Note: the PDK is modified. The flow below ran on IHP SG13G2 with a modified .lib file, in which the cells' delays, pin capacitances and power were randomly rescaled. The results are therefore not those of the original IHP SG13G2. The other PDK files (.lef, .gds, wire RC) are unchanged.

$ cat src/rtl/ro_puf_pkg.sv
// rtl/ro_puf_pkg.sv - shared types and default constants for the ring-oscillator PUF
//
// Purpose : common definitions used by the race counter, the arbiter and the
//           response collector.
// Contents: race_state_t    - race FSM state encoding (IDLE, RUN, DONE)
//           RO_CNT_W        - default edge counter width
//           RO_THRESH       - default edge count that ends a race
//           RO_TMO_W        - default timeout counter width
//           RO_TIMEOUT      - default number of RUN cycles before abandoning
package ro_puf_pkg;

    localparam int              RO_CNT_W   = 16;
    localparam logic [15:0]     RO_THRESH  = 16'd1000;
    localparam int              RO_TMO_W   = 24;
    localparam logic [23:0]     RO_TIMEOUT = 24'hFF_FFFF;

    typedef enum logic [1:0] {
        ST_IDLE = 2'd0,
        ST_RUN  = 2'd1,
        ST_DONE = 2'd2
    } race_state_t;

endpackage

$ cat src/rtl/ro_edge_sync.sv
// rtl/ro_edge_sync.sv - two-flop synchroniser with registered rising-edge pulse
//
// Purpose: brings an asynchronous oscillator output into the clk domain and
//          emits a one-cycle pulse for each rising edge seen.
// Ports  : clk    - sampling clock
//          rst_n  - synchronous active-low reset
//          din    - asynchronous input
//          pulse  - registered one-cycle pulse per synchronised rising edge
module ro_edge_sync (
    input  logic clk,
    input  logic rst_n,
    input  logic din,
    output logic pulse
);

    logic meta;
    logic sync;
    logic prev;

    // meta/sync form the synchroniser; prev holds the previous synchronised
    // level so a rising edge is sync & ~prev. The pulse itself is registered
    // so the downstream counter sees a clean flop output.
    always_ff @(posedge clk) begin
        if (!rst_n) begin
            meta  <= 1'b0;
            sync  <= 1'b0;
            prev  <= 1'b0;
            pulse <= 1'b0;
        end else begin
            meta  <= din;
            sync  <= meta;
            prev  <= sync;
            pulse <= sync & ~prev;
        end
    end

endmodule

$ cat src/rtl/ro_race_counter.sv
// rtl/ro_race_counter.sv - ring-oscillator race stage: edge counters, FSM, flags
//
// Purpose: counts rising edges of two free-running oscillators after a start
//          request; the first to reach THRESH raises its finished level.
// Ports  : clk, rst_n          - clock, synchronous active-low reset
//          start               - one-cycle race request (IDLE/DONE only)
//          ro1, ro2            - asynchronous oscillator outputs
//          finished1/2         - oscillator reached THRESH (held until restart)
//          tie                 - both reached THRESH in the same cycle
//          timeout             - TIMEOUT expired with no finish
//          busy                - race in progress
//          count1/2            - current edge counts
module ro_race_counter
    import ro_puf_pkg::*;
#(
    parameter int               CNT_W   = RO_CNT_W,
    parameter logic [CNT_W-1:0] THRESH  = CNT_W'(RO_THRESH),
    parameter int               TMO_W   = RO_TMO_W,
    parameter logic [TMO_W-1:0] TIMEOUT = TMO_W'(RO_TIMEOUT)
) (
    input  logic             clk,
    input  logic             rst_n,
    input  logic             start,
    input  logic             ro1,
    input  logic             ro2,
    output logic             finished1,
    output logic             finished2,
    output logic             tie,
    output logic             timeout,
    output logic             busy,
    output logic [CNT_W-1:0] count1,
    output logic [CNT_W-1:0] count2
);

    localparam logic [CNT_W-1:0] THRESH_M1 = THRESH - CNT_W'(1);
    localparam logic [TMO_W-1:0] TMO_LAST  = TIMEOUT - TMO_W'(1);

    race_state_t      state;
    logic [TMO_W-1:0] tmo_cnt;
    logic             edge1;
    logic             edge2;
    logic             hit1;
    logic             hit2;
    logic             sat1;
    logic             sat2;

    ro_edge_sync u_sync1 (
        .clk   (clk),
        .rst_n (rst_n),
        .din   (ro1),
        .pulse (edge1)
    );

    ro_edge_sync u_sync2 (
        .clk   (clk),
        .rst_n (rst_n),
        .din   (ro2),
        .pulse (edge2)
    );

    // A counter below THRESH reaches it on this cycle's increment exactly
    // when it currently holds THRESH-1 and an edge arrives.
    always_comb begin
        sat1 = (count1 == THRESH);
        sat2 = (count2 == THRESH);
        hit1 = edge1 && (count1 == THRESH_M1);
        hit2 = edge2 && (count2 == THRESH_M1);
    end

    always_ff @(posedge clk) begin
        if (!rst_n) begin
            state     <= ST_IDLE;
            finished1 <= 1'b0;
            finished2 <= 1'b0;
            tie       <= 1'b0;
            timeout   <= 1'b0;
            busy      <= 1'b0;
            count1    <= '0;
            count2    <= '0;
            tmo_cnt   <= '0;
        end else begin
            case (state)
                ST_IDLE, ST_DONE: begin
                    // DONE freezes everything; start behaves as from IDLE.
                    if (start) begin
                        state     <= ST_RUN;
                        finished1 <= 1'b0;
                        finished2 <= 1'b0;
                        tie       <= 1'b0;
                        timeout   <= 1'b0;
                        busy      <= 1'b1;
                        count1    <= '0;
                        count2    <= '0;
                        tmo_cnt   <= '0;
                    end
                end

                ST_RUN: begin
                    // start is deliberately not looked at here.
                    if (edge1 && !sat1) begin
                        count1 <= count1 + CNT_W'(1);
                    end
                    if (edge2 && !sat2) begin
                        count2 <= count2 + CNT_W'(1);
                    end
                    tmo_cnt <= tmo_cnt + TMO_W'(1);

                    // A finish takes precedence over a coincident timeout.
                    if (hit1 || hit2) begin
                        finished1 <= hit1;
                        finished2 <= hit2;
                        tie       <= hit1 && hit2;
                        busy      <= 1'b0;
                        state     <= ST_DONE;
                    end else if (tmo_cnt == TMO_LAST) begin
                        timeout   <= 1'b1;
                        busy      <= 1'b0;
                        state     <= ST_DONE;
                    end
                end

                default: begin
                    state <= ST_IDLE;
                    busy  <= 1'b0;
                end
            endcase
        end
    end

endmodule
$ cat config.mk
export PLATFORM = ihp-sg13g2
export DESIGN_NAME = ro_race_counter
export DESIGN_NICKNAME = d
export VERILOG_FILES = /design/src/rtl/ro_puf_pkg.sv /design/src/rtl/ro_edge_sync.sv /design/src/rtl/ro_race_counter.sv
export SDC_FILE = /design/constraint.sdc
export NUM_CORES = 1
export LEC_CHECK = 0
export BUFFER_PORTS_ARGS = -buffer_cell sg13g2_buf_2
export CAP_MARGIN = 20
export CORE_MARGIN = 20
export CORE_UTILIZATION = 55
export DETAILED_ROUTE_END_ITERATION = 7
export GPL_TIMING_DRIVEN = 1
export LIB_FILES = /design/modified/sg13g2_stdcell_typ_1p20V_25C.lib
export PLACE_DENSITY = 0.79
export SYNTH_ARGS = -nofsm -noshare
export SYNTH_HDL_FRONTEND = slang
export SYNTH_HIERARCHICAL = 1
export SYNTH_SLANG_ARGS = --single-unit
$ cat constraint.sdc
create_clock -name clk -period 4.45 [get_ports clk]
set_input_delay 0.6675 -clock clk [delete_from_list [all_inputs] [get_ports clk]]
set_output_delay 0.6675 -clock clk [all_outputs]
set_load 0.03 [all_outputs]
$ cat ihp-sg13g2_excerpts/config.mk
# Some lines of ihp-sg13g2/config.mk
# A value set with ?= is a default, which the design's own settings replace.
export DONT_USE_CELLS += \
sg13g2_lgcp_1 \
sg13g2_sighold \
sg13g2_slgcp_1 \
sg13g2_dfrbp_2
export IO_PLACER_V ?= Metal2
export IO_PLACER_H ?= Metal3
export CORE_MARGIN ?= 17.5
export PLACE_DENSITY ?= 0.65
export MIN_ROUTING_LAYER    ?= Metal2
export MAX_ROUTING_LAYER    ?= Metal5
$ cat ihp-sg13g2_excerpts/tech.lef
# Some lines of ihp-sg13g2/lef/sg13g2_tech.lef
LAYER Metal2
  TYPE ROUTING ;
  DIRECTION VERTICAL ;
  PITCH 0.48 ;
  WIDTH 0.20 ;
END Metal2
LAYER Metal3
  TYPE ROUTING ;
  DIRECTION HORIZONTAL ;
  PITCH 0.42 ;
  WIDTH 0.20 ;
END Metal3
LAYER Metal4
  TYPE ROUTING ;
  DIRECTION VERTICAL ;
  PITCH 0.48 ;
  WIDTH 0.20 ;
END Metal4
LAYER Metal5
  TYPE ROUTING ;
  DIRECTION HORIZONTAL ;
  PITCH 0.42 ;
  WIDTH 0.20 ;
END Metal5
# Some lines of ihp-sg13g2/lef/sg13g2_stdcell.lef
SITE CoreSite
  CLASS CORE ;
  SIZE 0.48 BY 3.78 ;
END CoreSite
$ cat ihp-sg13g2_excerpts/setRC.tcl
# Some lines of ihp-sg13g2/setRC.tcl
# kohm/um and pF/um, for estimates until the routed wires are extracted.
set_layer_rc -layer Metal2 -resistance 2.53519E-03 -capacitance 1.69121E-04
set_layer_rc -layer Metal3 -resistance 1.54329E-03 -capacitance 1.82832E-04
set_layer_rc -layer Metal4 -resistance 6.31424E-04 -capacitance 1.66454E-04
set_layer_rc -layer Metal5 -resistance 6.84051E-04 -capacitance 8.57431E-05
set_wire_rc -signal -resistance 2.07259E-03 -capacitance 1.73072E-04
set_wire_rc -clock -resistance 2.48603E-03 -capacitance 1.44812E-04
$ cat ihp-sg13g2_excerpts/modified/cells.lib
/* modified .lib: these are not the original PDK's values */
/* An excerpt, not the whole library; the values are the modified ones that the flow read. Cells:
   for some kinds of gate, the type with the most total area after synthesis of run 1. Some cells of
   the worst setup path after layout of run 1 are included. Some of that path's arcs have their
   delay table, with only the index points near the path's slews and loads. Where several tables fit
   an arc's edges, the slowest sets its delay; tables that set no delay on this path are left out.
   Further tables are examples, with their first few index points only. Other cells, attributes and
   tables are omitted. */
/* /design/modified/sg13g2_stdcell_typ_1p20V_25C.lib (modified) */
library (sg13g2_stdcell_typ_1p20V_25C) {
  delay_model : table_lookup;
  capacitive_load_unit (1,pf);
  leakage_power_unit : "1pW";
  time_unit : "1ns";
  voltage_unit : "1V";
  nom_voltage : 1.2;
  power_lut_template (POWER_7x7ds1) {
    variable_1 : input_transition_time;
    variable_2 : total_output_net_capacitance;
  }
  lu_table_template (TIMING_DELAY_7x7ds1) {
    variable_1 : input_net_transition;
    variable_2 : total_output_net_capacitance;
  }
  power_lut_template (passive_POWER_7x1ds1) {
    variable_1 : input_transition_time;
  }
  cell (sg13g2_a21oi_1) {
    area : 9.072;
    cell_leakage_power : 202.624;
    pin (Y) {
      direction : "output";
      function : "!((A1*A2)+B1)";
      timing () {
        related_pin : "B1";
        timing_sense : negative_unate;
        timing_type : combinational;
        when : "(A1 * !A2)";
        cell_rise (TIMING_DELAY_7x7ds1) {
          index_1 ("0.174, 0.3294");
          index_2 ("0.001, 0.0234");
          values ( \
            "0.156752, 0.439167", \
            "0.196585, 0.545987" \
          );
        }
      }
    }
    pin (A1) {
      direction : "input";
      capacitance : 0.00370712;
    }
    pin (A2) {
      direction : "input";
      capacitance : 0.00375087;
    }
    pin (B1) {
      direction : "input";
      capacitance : 0.0035403;
    }
  }
  cell (sg13g2_and2_1) {
    area : 9.072;
    cell_leakage_power : 207.791;
    pin (X) {
      direction : "output";
      function : "(A*B)";
      timing () {
        related_pin : "A";
        timing_sense : positive_unate;
        timing_type : combinational;
        cell_rise (TIMING_DELAY_7x7ds1) {
          index_1 ("0.0186, 0.0966");
          index_2 ("0.001, 0.0234");
          values ( \
            "0.119998, 0.244498", \
            "0.178262, 0.304523" \
          );
        }
      }
    }
    pin (A) {
      direction : "input";
      capacitance : 0.00310192;
    }
    pin (B) {
      direction : "input";
      capacitance : 0.00309407;
    }
  }
  cell (sg13g2_buf_1) {
    area : 7.2576;
    cell_leakage_power : 111.42;
    pin (X) {
      direction : "output";
      function : "A";
      timing () {
        related_pin : "A";
        timing_sense : positive_unate;
        timing_type : combinational;
        cell_fall (TIMING_DELAY_7x7ds1) {
          index_1 ("0.0966, 0.174, 0.3294, 0.6408");
          index_2 ("0.0234, 0.039");
          values ( \
            "0.251581, 0.31344", \
            "0.289331, 0.351384", \
            "0.344423, 0.406307", \
            "0.419971, 0.481918" \
          );
        }
      }
    }
    pin (A) {
      direction : "input";
      capacitance : 0.00251236;
    }
  }
  cell (sg13g2_dfrbpq_1) {
    area : 48.9888;
    cell_leakage_power : 607.514;
    pin (Q) {
      direction : "output";
      function : "IQ";
      timing () {
        related_pin : "CLK";
        timing_sense : non_unate;
        timing_type : rising_edge;
        cell_rise (TIMING_DELAY_7x7ds1) {
          index_1 ("0.0186, 0.0966");
          index_2 ("0.039, 0.0648, 0.108");
          values ( \
            "0.344334, 0.437765, 0.593169", \
            "0.394074, 0.48704, 0.642547" \
          );
        }
      }
    }
    pin (CLK) {
      direction : "input";
      capacitance : 0.00329592;
      internal_power () {
        rise_power (passive_POWER_7x1ds1) {
          index_1 ("0.0186, 0.0966, 0.174");
          values ( \
            "0.00850604, 0.00820859, 0.00822891" \
          );
        }
      }
    }
    pin (D) {
      direction : "input";
      capacitance : 0.00168935;
    }
    pin (RESET_B) {
      direction : "input";
      capacitance : 0.00605313;
    }
    ff (IQ,IQN) {
      clear : "RESET_B'";
      clocked_on : "CLK";
      next_state : "D";
    }
  }
  cell (sg13g2_inv_1) {
    area : 5.4432;
    cell_leakage_power : 95.7649;
    pin (Y) {
      direction : "output";
      function : "!(A)";
      timing () {
        related_pin : "A";
        timing_sense : negative_unate;
        timing_type : combinational;
        cell_rise (TIMING_DELAY_7x7ds1) {
          index_1 ("0.0186, 0.0966");
          index_2 ("0.001, 0.0234, 0.039");
          values ( \
            "0.0195365, 0.0806521, 0.12173", \
            "0.0378417, 0.12101, 0.163725" \
          );
        }
      }
    }
    pin (A) {
      direction : "input";
      capacitance : 0.00272408;
    }
  }
  cell (sg13g2_mux2_1) {
    area : 18.144;
    cell_leakage_power : 403.996;
    pin (X) {
      direction : "output";
      function : "(!S*A0)+(S*A1)";
      timing () {
        related_pin : "A0";
        timing_sense : positive_unate;
        timing_type : combinational;
        cell_rise (TIMING_DELAY_7x7ds1) {
          index_1 ("0.0186, 0.0966, 0.174");
          index_2 ("0.001, 0.0234, 0.039");
          values ( \
            "0.0886492, 0.167891, 0.2177", \
            "0.128499, 0.208114, 0.258031", \
            "0.155616, 0.236233, 0.286311" \
          );
        }
      }
      internal_power () {
        related_pin : "S";
        rise_power (POWER_7x7ds1) {
          index_1 ("0.0186, 0.0966");
          index_2 ("0.001, 0.0234");
          values ( \
            "0.00825986, 0.00860621", \
            "0.00817674, 0.00850552" \
          );
        }
      }
    }
    pin (A0) {
      direction : "input";
      capacitance : 0.00297519;
    }
    pin (A1) {
      direction : "input";
      capacitance : 0.00308653;
    }
    pin (S) {
      direction : "input";
      capacitance : 0.00540383;
    }
  }
  cell (sg13g2_nand2_1) {
    area : 7.2576;
    cell_leakage_power : 93.4324;
    pin (Y) {
      direction : "output";
      function : "!(A*B)";
    }
    pin (A) {
      direction : "input";
      capacitance : 0.00357855;
    }
    pin (B) {
      direction : "input";
      capacitance : 0.00369287;
    }
  }
  cell (sg13g2_nand2b_1) {
    area : 9.072;
    pin (Y) {
      direction : "output";
      function : "!(!A_N*B)";
      timing () {
        related_pin : "A_N";
        timing_sense : positive_unate;
        timing_type : combinational;
        cell_rise (TIMING_DELAY_7x7ds1) {
          index_1 ("0.174, 0.3294");
          index_2 ("0.001, 0.0234, 0.039");
          values ( \
            "0.135223, 0.219866, 0.275288", \
            "0.172864, 0.260351, 0.315661" \
          );
        }
      }
    }
    pin (A_N) {
      direction : "input";
      capacitance : 0.0027803;
    }
    pin (B) {
      direction : "input";
      capacitance : 0.00375146;
    }
  }
  cell (sg13g2_nor2_1) {
    area : 7.2576;
    cell_leakage_power : 72.1434;
    pin (Y) {
      direction : "output";
      function : "!(A+B)";
      timing () {
        related_pin : "A";
        timing_sense : negative_unate;
        timing_type : combinational;
        cell_rise (TIMING_DELAY_7x7ds1) {
          index_1 ("0.0186, 0.0966, 0.174");
          index_2 ("0.001, 0.0234");
          values ( \
            "0.0599855, 0.247271", \
            "0.0938232, 0.291777", \
            "0.112209, 0.33061" \
          );
        }
      }
      internal_power () {
        related_pin : "B";
        rise_power (POWER_7x7ds1) {
          index_1 ("0.0186, 0.0966, 0.174");
          index_2 ("0.001, 0.0234");
          values ( \
            "0.00141704, 0.00168208", \
            "0.00136412, 0.0015214", \
            "0.00146187, 0.00150737" \
          );
        }
      }
    }
    pin (A) {
      direction : "input";
      capacitance : 0.00282783;
    }
    pin (B) {
      direction : "input";
      capacitance : 0.00271473;
    }
  }
  cell (sg13g2_o21ai_1) {
    area : 9.072;
    cell_leakage_power : 173.497;
    pin (Y) {
      direction : "output";
      function : "!((A1+A2)*B1)";
      timing () {
        related_pin : "A1";
        timing_sense : negative_unate;
        timing_type : combinational;
        cell_rise (TIMING_DELAY_7x7ds1) {
          index_1 ("0.0186, 0.0966");
          index_2 ("0.001, 0.0234, 0.039");
          values ( \
            "0.090236, 0.301896, 0.446828", \
            "0.12872, 0.345643, 0.490957" \
          );
        }
      }
    }
    pin (A1) {
      direction : "input";
      capacitance : 0.00387728;
    }
    pin (A2) {
      direction : "input";
      capacitance : 0.00384169;
    }
    pin (B1) {
      direction : "input";
      capacitance : 0.00369107;
    }
  }
  cell (sg13g2_or3_1) {
    area : 12.7008;
    cell_leakage_power : 132.896;
    pin (X) {
      direction : "output";
      function : "(A+B+C)";
      timing () {
        related_pin : "A";
        timing_sense : positive_unate;
        timing_type : combinational;
        cell_rise (TIMING_DELAY_7x7ds1) {
          index_1 ("0.0186, 0.0966, 0.174");
          index_2 ("0.001, 0.0234");
          values ( \
            "0.0658475, 0.134841", \
            "0.107551, 0.176947", \
            "0.135904, 0.206413" \
          );
        }
      }
    }
    pin (A) {
      direction : "input";
      capacitance : 0.00262017;
    }
    pin (B) {
      direction : "input";
      capacitance : 0.00255291;
    }
    pin (C) {
      direction : "input";
      capacitance : 0.00242711;
    }
  }
  cell (sg13g2_tiehi) {
    area : 7.2576;
    cell_leakage_power : 53.4208;
    pin (L_HI) {
      direction : "output";
      function : "1";
    }
  }
  cell (sg13g2_xnor2_1) {
    area : 14.5152;
    cell_leakage_power : 239.563;
    pin (Y) {
      direction : "output";
      function : "!(A^B)";
      timing () {
        related_pin : "A";
        timing_sense : non_unate;
        timing_type : combinational;
        cell_rise (TIMING_DELAY_7x7ds1) {
          index_1 ("0.0186, 0.0966, 0.174");
          index_2 ("0.001, 0.0234");
          values ( \
            "0.0995449, 0.341139", \
            "0.149946, 0.400007", \
            "0.181256, 0.450852" \
          );
        }
      }
    }
    pin (A) {
      direction : "input";
      capacitance : 0.00550935;
    }
    pin (B) {
      direction : "input";
      capacitance : 0.00498654;
    }
  }
}
# results with the modified .lib
Use of the excerpt's cells after synthesis of run 1
Cells by type
  dfrbpq_1: count 70, area 3429.2 µm²
  nor2_1: count 53, area 384.7 µm²
  mux2_1: count 16, area 290.3 µm²
  nand2_1: count 39, area 283.0 µm²
  a21oi_1: count 22, area 199.6 µm²
  xnor2_1: count 12, area 174.2 µm²
  o21ai_1: count 15, area 136.1 µm²
  and2_1: count 12, area 108.9 µm²
  buf_1: count 10, area 72.6 µm²
  or3_1: count 5, area 63.5 µm²
  inv_1: count 11, area 59.9 µm²
  nand2b_1: count 3, area 27.2 µm²
  tiehi: count 3, area 21.8 µm²
  types not in the excerpt (21): count 116, area 1349.8 µm²
  all cells: count 387, area 6600.7 µm²

Worst setup path after layout of run 1, arc by arc
With extracted wires. A load is pins plus wire; the timer also models wire resistance, so a delay can differ from the table's value at that load.
Start of the path
  path type: register to register
  clock arrival at the launching flip-flop: 0.6719 ns
Arcs
  dfrbpq_1: pins CLK->Q, transitions rise->rise, wire delay to the input 0.0000 ns, input slew 0.0723 ns, fanout 8, output load 0.0452 pF, cell delay 0.4002 ns
  nand2b_1: pins A_N->Y, transitions rise->rise, wire delay to the input 0.0010 ns, input slew 0.2440 ns, fanout 8, output load 0.0384 pF, cell delay 0.2911 ns
  buf_1: pins A->X, transitions rise->rise, wire delay to the input 0.0002 ns, input slew 0.2116 ns, fanout 8, output load 0.0454 pF, cell delay 0.4242 ns
  nand2_1: pins B->Y, transitions rise->fall, wire delay to the input 0.0002 ns, input slew 0.3370 ns, fanout 7, output load 0.0296 pF, cell delay 0.3552 ns
  buf_1: pins A->X, transitions fall->fall, wire delay to the input 0.0001 ns, input slew 0.2791 ns, fanout 8, output load 0.0358 pF, cell delay 0.3757 ns
  buf_1: pins A->X, transitions fall->fall, wire delay to the input 0.0004 ns, input slew 0.2090 ns, fanout 8, output load 0.0341 pF, cell delay 0.3439 ns
  a21oi_1: pins B1->Y, transitions fall->rise, wire delay to the input 0.0004 ns, input slew 0.1989 ns, fanout 1, output load 0.0038 pF, cell delay 0.2005 ns
At the end point
  arrival time: 3.0652 ns
  data required time: 4.9278 ns
  slack: 1.8625 ns

# results with the modified .lib
==> metrics.txt, run 1 <==
status=finished with violations; violated checks=max-fanout violations; R2R Setup Slk=between 1.5 and 2 ns; Hold Path Class=in -> reg; Metal4 routed WL=~470 µm; startpoint types=register; die area=22370 µm²; DRT antenna net count=0; Synth cell types=34; Post-Route WL=approximately 12000 µm; DRT Pass-1 Iters=4; Avg Synthesized Cell Area=17.06 µm²; Setup CP Type=reg -> reg; Initial Utilization=57.24%; Clock Skew=around 0.010 ns; Top FF cell, synth=dfrbpq_1; Endpoint, Worst Hold=u_sync1/meta; hold_buf cts=0; Synth Instances=387; hold_sp=ro1; Metal2 WL=roughly 6000 µm; Final nets=~530; sequential area share after synthesis=approximately 52%; Placed Area=about 7500 µm²; dpl ws=1.533 ns; Final Setup Violations=0; max FFs per register=24; antenna violations before repair=0; Yosys warnings=5; Vias/cell=5.811; drt wl/cell=about 22 µm; Clk Latency, worst-skew pair=0.68 ns; CTS tree=done; Worst R2R Path Depth=6; GP Congestion=between 0.4 and 0.5; crit path DAT=3.07 ns; Leak=about 260 nW; Comb pwr share=under 10%; final instance area=~8000 µm²; MaxCap Viol Count=0; Worst Tran Pin Value=between 0.6 and 0.7 ns; clock-pin slew on the worst setup and hold paths=approximately 0.07 ns; CP Capture Type=register; net switching power=about 0.23 mW; Tmin final=between 2 and 3 ns; H-tree level count=4; WL Metal3=just under 5000 µm; DRT iter0 DRCs=between 150 and 200; top sig layer=Metal4; ANT cells=0; Die Width=between 100 and 150 µm; slew margin rel.=73.03%; Max Freq=386.5 MHz; reg2reg start=busy; PwrDens=between 100 and 150 nW/µm²; Tcrit/Tclk final=around three fifths; Final Hold Viols=0; biggest regs=tmo_cnt (24), count1 (16), count2 (16); Req. time, crit path=between 4 and 5 ns; CTS Buf Count=17; Top reg by flops=tmo_cnt; DR DRC count=0; max-fanout violation count=1; Seq cells post-synth=70; largest net degree at the start of global routing=17; Post-CTS Setup Inserts=0; post-DP HPWL=around 8700 µm; peak supply drop=4531 µV; site row count=28; switching portion of total power=about a fifth; clock sink count=70; Max clock buf depth=2; area grow syn2layout=20.95%; sequential share of power=between 50% and 60%; setup repair after global routing missed its margin=no; Hold Crit Depth=2; Fin Setup TNS=0 ns; root buf cell=buf_4; tapcell count=0; I/O Pins=42; Final Power=1.107 mW; post-CTS sizing=0; all-layer global routing usage=~7.3%; clock network power share=37.1%; Core Area=between 10000 and 15000 µm²; Power Internal=between 0.8 and 0.9 mW; via count=3068; RR Endpoint=count1[9]; port buffer count=slightly above 40; die height=149.6 µm; setup slack after layout=1.863 ns; first-pass GRT wire length=roughly 18000 µm; share of cells above drive strength 1=between 15 and 20%; vias in the first global route=roughly 3.1k; synthesized cell area=around 6600 µm²; crit-path max FO=8; final slew viol count=0; total grt overflow=0
[how the worst max path moves through the flow]
stage | slack [ns] | depth (start not counted) | endpoint | startpoint
3_5_place_dp | 1.53 | 7 | count1[9] | start
5_1_grt | 1.62 | 6 | count1[9] | busy
6_report | 1.86 | 6 | count1[9] | busy
2_1_floorplan | 2.37 | 5 | tie | count1[7]
3_3_place_gp | 1.62 | 7 | count1[9] | start
4_1_cts | 1.84 | 6 | count1[9] | busy
[final cells by class]
class	count	area [µm²]
fill	536	3549
sequential	70	3429
multi-input combinational	292	3008
tie	70	508.0
timing repair buffer	58	495.3
clock buffer	27	482.6
inverter	11	59.88
[critical path, stage by stage, from the launching register on]
cell      delay (ns)
dfrbpq_1        0.40
nand2b_1        0.29
buf_1           0.42
nand2_1         0.36
buf_1           0.38
buf_1           0.34
a21oi_1         0.20
[per-layer routing]
| metal | GRT usage [%] | vias up |
|---|---|---|
| Metal1 | - | 1615 |
| Metal2 | 18.76 | 1375 |
| Metal3 | 11.33 | 78 |
| Metal4 | 0 | 0 |
| Metal5 | 0 | - |
[synth_stat cells, drive strengths merged, types with 3 or more instances]
library cell,n,area [µm²]
mux2,16,290.3
and2,14,130.6
nand4,17,185.1
inv,11,59.88
and4,9,137.9
dfrbpq,70,3429
a21oi,22,199.6
tiehi,3,21.77
a22oi,3,32.55
or4,3,43.55
nor3,10,119.8
buf,11,81.65
nand2b,4,41.73
nand3,24,217.7
o21ai,15,136.1
xor2,12,174.2
nor2b,7,63.50
or3,5,63.50
nor2,53,384.7
nand2,39,283.0
and3,4,50.80
nor4,11,130.6
nand3b,7,88.91
xnor2,12,174.2
[power groups by stage]
stage,sequential (mW),combinational [mW],clock [mW]
6_report,0.654,0.0423,0.411
4_1_cts,0.654,0.0412,0.421
3_3_place_gp,0.669,0.0403,0
5_1_grt,0.653,0.0479,0.446
2_1_floorplan,0.669,0.0293,0
3_5_place_dp,0.669,0.0410,0
[per-stage QoR]
stage	hold WS, ns	utilization [%]	instances
6_report	0.2595	69.23	528
5_1_grt	0.2147	69.23	528
4_1_cts	0.2395	69.23	528
3_5_place_dp	0.2962	65.04	501
3_3_place_gp	0.2923	65.04	501
2_1_floorplan	0.2882	-	454
[kinds of logic (layout without fill, tap and decap cells)]
| family | Yosys count | in the layout | synth area share [%] |
|---|---|---|---|
| and+or+nand+nor | 209 | 209 | 29.69 |
| other | 3 | 70 | 0.3299 |
| AOI/OAI and AO/OA | 43 | 43 | 6.211 |
| DFF | 70 | 70 | 51.95 |
| muxes | 16 | 16 | 4.398 |
| buffers and inverters | 22 | 96 | 2.144 |
| xor gates and xnor gates | 24 | 24 | 5.278 |
[layout by cell type, fill, tap and decap left out, types with 2 or more instances in the layout]
| master | count |
|---|---|
| a21oi_1 | 22 |
| a22oi_1 | 3 |
| and2_1 | 12 |
| and2_2 | 2 |
| and3_1 | 4 |
| and4_1 | 5 |
| and4_2 | 4 |
| buf_1 | 17 |
| buf_2 | 51 |
| buf_8 | 16 |
| dfrbpq_1 | 70 |
| inv_1 | 11 |
| mux2_1 | 16 |
| nand2_1 | 39 |
| nand2b_1 | 3 |
| nand3_1 | 24 |
| nand3b_1 | 7 |
| nand4_1 | 17 |
| nor2_1 | 53 |
| nor2b_1 | 7 |
| nor3_1 | 6 |
| nor3_2 | 4 |
| nor4_1 | 10 |
| o21ai_1 | 15 |
| or2_1 | 2 |
| or3_1 | 5 |
| or4_1 | 3 |
| tiehi | 70 |
| xnor2_1 | 12 |
| xor2_1 | 12 |
No activity file was read; power rests on OpenSTA's default activity.
==> run 2: changes to the inputs <==
--- a/config.mk
+++ b/config.mk
@@ -8,7 +8,7 @@
 export BUFFER_PORTS_ARGS = -buffer_cell sg13g2_buf_2
 export CAP_MARGIN = 20
 export CORE_MARGIN = 20
-export CORE_UTILIZATION = 55
+export CORE_UTILIZATION = 53
 export DETAILED_ROUTE_END_ITERATION = 7
 export GPL_TIMING_DRIVEN = 1
 export LIB_FILES = /design/modified/sg13g2_stdcell_typ_1p20V_25C.lib
==> constraint.sdc (replaced) <==
create_clock -name clk -period 2.2 [get_ports clk]
set_input_delay 0.33 -clock clk [delete_from_list [all_inputs] [get_ports clk]]
set_output_delay 0.33 -clock clk [all_outputs]
set_load 0.03 [all_outputs]
# results with the modified .lib
==> run 2 against run 1 <==
- final cell count up 5.3%
- non-clock buffer count up 28
- largest power group unchanged
- clock power up 100%
- power up 100%
- design area up 3.2%
- core utilization up 0.68 points
- clock-buffer cell count unchanged
- the run still ends with max-fanout violations unresolved
- setup slack worse by 1.8 ns
- critical path type unchanged
- sequential share of layout area down 1.2 points
- critical path depth unchanged
- register-to-register slack worse by 1.8 ns
- sequential power up 100%
==> metrics.txt, run 2 (synthesized netlist as in run 1, its figures left out) <==
Post-Route WL=11700 µm (+1.7%); biggest regs=tmo_cnt (24), count1 (16), count2 (16); DRT Pass-1 Iters=4 (unchanged); Hold Crit Depth=3 (+1); Tmin final=2.108 ns (-0.4799 ns); die area=22980 µm² (+2.8%); die height=151.6 µm (+1.4%); RR Endpoint=count2[12]; max FFs per register=24 (unchanged); Endpoint, Worst Hold=tmo_cnt[2]; Leak=267.6 nW (+1.1%); crit path DAT=2.64 ns (-0.43 ns); post-DP HPWL=8740 µm (+0.94%); Max clock buf depth=2 (unchanged); site row count=28 (unchanged); Clk Latency, worst-skew pair=0.68 ns (about the same); Clock Skew=0.005950 ns (-0.004341 ns); final instance area=8239 µm² (+3.2%); Hold Path Class=in -> reg; max-fanout violation count=1 (unchanged); DRT iter0 DRCs=217 (+41%); GP Congestion=0.5078 (+2.7%); violated checks=max-fanout violations; tapcell count=0 (unchanged); startpoint types=register; vias in the first global route=3061 (-2.1%); via count=3131 (+2.1%); I/O Pins=42 (unchanged); port buffer count=41 (unchanged); slew margin rel.=77.45% (+4.4 points); Die Width=151.6 µm (+1.4%); Placed Area=7599 µm² (+1.3%); Top reg by flops=tmo_cnt; Setup CP Type=reg -> reg; first-pass GRT wire length=18740 µm (+1.6%); Final Setup Violations=0 (unchanged); R2R Setup Slk=0.09 ns (-1.77 ns); total grt overflow=0 (unchanged); placed cells=513 (+2.4%); root buf cell=buf_4; antenna violations before repair=0 (unchanged); all-layer global routing usage=7.031% (-0.27 points); Initial Utilization=56.00% (-1.2 points); Core Area=11790 µm² (+2.2%); hold_sp=rst_n; peak supply drop=6011 µV (+33%); Metal2 WL=6217 µm (+1.9%); status=finished with violations; area grow syn2layout=24.82%; H-tree level count=4 (unchanged); clock-pin slew on the worst setup and hold paths=0.07 ns (about the same); MaxCap Viol Count=0 (unchanged); largest net degree at the start of global routing=17 (unchanged); drt wl/cell=21.04 µm (-3.4%); Req. time, crit path=2.73 ns (-2.20 ns); CP Capture Type=register; DRT antenna net count=0 (unchanged); final slew viol count=0 (unchanged); CTS Buf Count=17 (unchanged); Final nets=553 (+5.3%); post-route insts no fill=556 (+5.3%); Worst Tran Pin Value=0.5655 ns (-0.1108 ns); commonest non-fill, non-tap cell in the layout=tiehi; WL Metal3=4974 µm (+0.89%); Worst R2R Path Depth=6 (unchanged); PwrDens=272.7 nW/µm² (+97%); share of cells above drive strength 1=16.73% (+1.4 points); ANT cells=0 (unchanged); Metal4 routed WL=506 µm (+7.9%); DR DRC count=0 (unchanged); Tcrit/Tclk final=95.80% (+38 points); clock sink count=70 (unchanged); crit-path max FO=8 (unchanged); Max Freq=474.5 MHz (+23%); reg2reg start=count2[1]; Final Hold Viols=0 (unchanged); commonest non-fill, non-tap cells in the layout=70 x tiehi, 64 x dfrbpq_1, 55 x buf_2, 53 x nor2_1, 39 x nand2_1; Vias/cell=5.631 (-3.1%); CTS tree=done
==> run 2: changes by cell type in the layout (fill, tap and decap cells not counted) <==
cell           before  now
dlygate4sd3_1       0    3
and3_1              4    3
buf_4               1    2
buf_1              17   37
dfrbpq_2            0    6
dfrbpq_1           70   64
buf_2              51   55
and3_2              0    1
==> run 2: critical path, stage by stage (launching register included) <==
cell and delay [ns]:
dfrbpq_1 0.38, nand3_1 0.30, buf_2 0.28, nor4_1 0.27, o21ai_1 0.25, a21oi_1 0.24, mux2_1 0.23
==> run 2: per-layer routing <==
metal / part of all wire [%] / GRT usage [%] / vias to the layer above
Metal1: - / - / 1668
Metal2: 53 / 18.20 / 1375
Metal3: 43 / 10.68 / 88
Metal4: 4.3 / 0.1777 / 0
Metal5: 0 / 0 / -
==> run 2: layout make-up <==
| class | instances | area (µm²) |
|---|---|---|
| fillers | 553 | 3547 |
| flip-flops and latches | 70 | 3440 |
| multi-input cells | 292 | 3008 |
| repair buffers | 86 | 740.3 |
| tie cells | 70 | 508.0 |
| clock buffers | 27 | 482.6 |
| inverters | 11 | 59.88 |
==> run 2: power by group <==
part           internal, mW  total [mW]  switching (mW)
Sequential             1.32        1.32         0.00639
Clock                 0.441       0.831           0.390
Combinational        0.0214      0.0919          0.0705
==> run 2: repair_timing <==
item | 4_1_cts | 5_1_grt
endpoints found under the hold margin | 2 | 1
setup endpoints to repair | 0 | 9
resized for setup | 0 | 8
setup buffers | 0 | 13
hold buffers | 2 | 1
==> run 2: worst max-delay path by stage <==
stage                    start     endpoint  cells after the start
floorplan            count1[7]          tie                      5
global placement     count1[7]          tie                      5
detailed placement       start  tmo_cnt[20]                      7
CTS                  count1[7]          tie                      5
global route        tmo_cnt[0]  tmo_cnt[20]                      7
finish               count2[1]   count2[12]                      6
==> run 2: metrics by stage <==
step / TNS [ns] / setup WS (ns) / util (%) / hold slack, ns / total power, mW
after floorplan: 0 / 0.1212 / - / 0.2882 / 1.413
after global placement: 0 / 0.1785 / 64.47 / 0.2919 / 1.439
after detailed placement: 0 / 0.1335 / 64.47 / 0.2976 / 1.440
after CTS: 0 / 0.09123 / 68.84 / 0.01853 / 2.268
after global routing: -0.03261 / -0.01468 / 69.90 / 0.04969 / 2.333
final: 0 / 0.09243 / 69.90 / 0.07693 / 2.247
==> run 3: changes to the inputs <==
--- a/config.mk
+++ b/config.mk
@@ -10,10 +10,10 @@
 export CORE_MARGIN = 20
 export CORE_UTILIZATION = 53
 export DETAILED_ROUTE_END_ITERATION = 7
+export GPL_ROUTABILITY_DRIVEN = 0
 export GPL_TIMING_DRIVEN = 1
 export LIB_FILES = /design/modified/sg13g2_stdcell_typ_1p20V_25C.lib
 export PLACE_DENSITY = 0.79
 export SYNTH_ARGS = -nofsm -noshare
 export SYNTH_HDL_FRONTEND = slang
-export SYNTH_HIERARCHICAL = 1
 export SYNTH_SLANG_ARGS = --single-unit
# results with the modified .lib
==> run 3 against run 2 <==
- the flow still finishes with violations (max-fanout violations)
- design area up 1.3%
- sequential share of layout area down 0.50 points
- synthesized area fell by 0.44%
- critical path depth is 1 higher
==> metrics.txt, run 3 <==
status=finished with violations; violated checks=max-fanout violations; WL Metal3=5254 µm (+5.6%); setup repair after global routing missed its margin=yes; sequential share of power=58.3% (-0.6 points); clock network power share=36.6% (-0.4 points); Synth cell types=32 (-5.9%); Top reg by flops=tmo_cnt; Final nets=571 (+3.3%); Max clock buf depth=2 (unchanged); sequential area share after synthesis=52.18% (+0.23 points); synthesized cell area=6572 µm² (-0.44%); die height=151.4 µm (-0.16%); CP bufs+invs=1 (unchanged); crit-path max FO=7 (-1); CP peak stage delay=0.33 ns (-0.05 ns); commonest non-fill, non-tap cell in the layout=tiehi; Post-Route WL=12530 µm (+7.1%); Final Hold Viols=0 (unchanged); Clk Latency, worst-skew pair=0.68 ns (about the same); final instance area=8344 µm² (+1.3%); DRT iter0 DRCs=217 (unchanged); I/O Pins=42 (unchanged); most common cell in the netlist=dfrbpq_1; cell taking the most area after synthesis=dfrbpq_1; CTS tree=done; first-pass GRT wire length=19890 µm (+6.1%); vias in the first global route=3270 (+6.8%); biggest regs=tmo_cnt (24), count1 (16), count2 (16); most frequent cells after synthesis=70 x dfrbpq_1, 62 x nor2_1, 32 x a21oi_1; switching portion of total power=21.41% (+0.63 points); max-fanout violation count=1 (unchanged); Final Setup Violations=0 (unchanged); Clock Skew=0.01128 ns (+0.005325 ns); Top FF cell, synth=dfrbpq_1; Worst Tran Pin Value=0.4190 ns (-0.1465 ns); startpoint types=register; MaxCap Viol Count=0 (unchanged); site row count=28 (unchanged); antenna violations before repair=0 (unchanged); Max Freq=471.3 MHz (-0.66%); Initial Utilization=56.00% (about the same); Synth Instances=397 (+2.6%); net switching power=0.4863 mW (+4.2%); root buf cell=buf_4; drt wl/cell=21.82 µm (+3.7%); Placed Area=7657 µm² (+0.76%); Core Area=11740 µm² (-0.43%); H-tree level count=4 (unchanged); layout filler cell count=546 (-1.3%); Largest delay share family, worst path=simple AND/OR/NAND/NOR gates; PwrDens=272.2 nW/µm² (-0.16%); Setup CP Type=reg -> reg; crit path DAT=2.63 ns (about the same); Req. time, crit path=2.70 ns (-0.03 ns); slew margin rel.=83.29% (+5.8 points); Comb pwr share=5.2% (+1.1 points); all-layer global routing usage=7.411% (+0.38 points); die area=22910 µm² (-0.32%); critical path's slowest cell=dfrbpq_1; area grow syn2layout=26.97%; max FFs per register=24 (unchanged); DRT antenna net count=0 (unchanged); critical-path cell list=nor2b_2, nand2_1, a21oi_2, buf_8, nand4_1, xor2_1, nor2_1; worst hold margin=0.03497 ns (-0.04196 ns); total grt overflow=0 (unchanged); share of cells above drive strength 1=17.42% (+0.69 points); Power Internal=1.785 mW (+0.31%); Fin Setup TNS=0 ns (unchanged); port buffer count=41 (unchanged); Synth top area share=52.18% (+0.23 points); tapcell count=0 (unchanged); dpl ws=-0.06766 ns (-0.2011 ns); Tmin final=2.122 ns (+0.01402 ns); setup slack after layout=0.07841 ns (-0.01402 ns); DR DRC count=0 (unchanged); peak supply drop=3845 µV (-36%); top cells by area, synth=dfrbpq_1 52%, nor2_1 6.8%, a21oi_1 4.4%; Leak=259.6 nW (-3.0%); via count=3286 (+5.0%); commonest non-fill, non-tap cells in the layout=70 x tiehi, 63 x dfrbpq_1, 59 x nor2_1, 55 x buf_2, 45 x buf_1; Tcrit/Tclk final=96.44% (+0.64 points); DRT Pass-1 Iters=4 (unchanged); Metal2 WL=6798 µm (+9.3%); clock sink count=70 (unchanged); Seq cells post-synth=70 (unchanged); post-DP HPWL=9438 µm (+8.0%); Metal4 routed WL=472 µm (-6.7%); largest net degree at the start of global routing=17 (unchanged); Avg Synthesized Cell Area=16.55 µm² (-2.9%); Yosys warnings=1 (-4); Vias/cell=5.725 (+1.7%); CTS Buf Count=17 (unchanged); clock-pin slew on the worst setup and hold paths=0.08 ns (about the same); Die Width=151.4 µm (-0.16%); final slew viol count=0 (unchanged); Hold Path Class=in -> reg; ANT cells=0 (unchanged); CP Capture Type=register
[run 3: per-stage QoR]
stage / std cells / utilization, % / total power [mW]
after floorplan: 466 / - / 1.424
after global placement: 529 / 65.24 / 1.458
after detailed placement: 529 / 65.24 / 1.461
after CTS: 558 / 69.68 / 2.285
after global routing: 574 / 71.10 / 2.357
final: 574 / 71.10 / 2.272
[run 3: kinds of logic after synthesis]
group                  synth area share [%]
flip-flops                            52.18
other                                0.1104
XOR/XNOR                              6.185
buffers and inverters                 2.761
AO/OA/AOI/OAI                         9.632
AND/OR/NAND/NOR                       28.30
multiplexers                         0.8283
[run 3: layout make-up]
type | instances | area (µm²) | area share [%]
flip-flops and latches | 70 | 3442 | 41.25
multi-input cells | 301 | 2986 | 35.79
repair buffers | 97 | 876.4 | 10.50
tie cells | 70 | 508.0 | 6.088
clock buffers | 27 | 482.6 | 5.784
inverters | 9 | 48.99 | 0.5871
[run 3: final timing paths]
path                                    from            end  slack (ns)  cells after the start
worst max-delay path                    busy     count1[11]        0.08                      7
worst min-delay path                   rst_n    tmo_cnt[17]        0.03                      3
worst max register to register          busy     count1[11]        0.08                      7
worst min register to register  u_sync1.prev  u_sync1.pulse        0.33                      1
[run 3: worst reg2reg max path, stage delays in order (launching register included)]
cell and delay (ns):
dfrbpq_1 0.33, nor2b_2 0.29, nand2_1 0.18, a21oi_2 0.29, buf_8 0.27, nand4_1 0.19
xor2_1 0.27, nor2_1 0.12
[run 3: power groups by stage]
stage                     clock (mW)  sequential [mW]  combinational [mW]
after floorplan                    0             1.35              0.0700
after global placement             0             1.35               0.106
after detailed placement           0             1.35               0.108
after CTS                      0.852             1.32               0.111
after global routing           0.906             1.32               0.130
final                          0.831             1.32               0.117
[run 3: repair_timing]
item	in CTS	in global routing
endpoints found under the hold margin	2	0
pin swaps	0	4
endpoints found under the setup margin	8	22
cloned	0	0
hold buffers	2	0
resized for setup	2	12
setup buffers	0	16
[run 3: layer usage]
metal,track usage (%),part of all wire [%]
Metal2,18.81,54
Metal3,11.46,42
Metal4,0.2961,3.8
Metal5,0,0
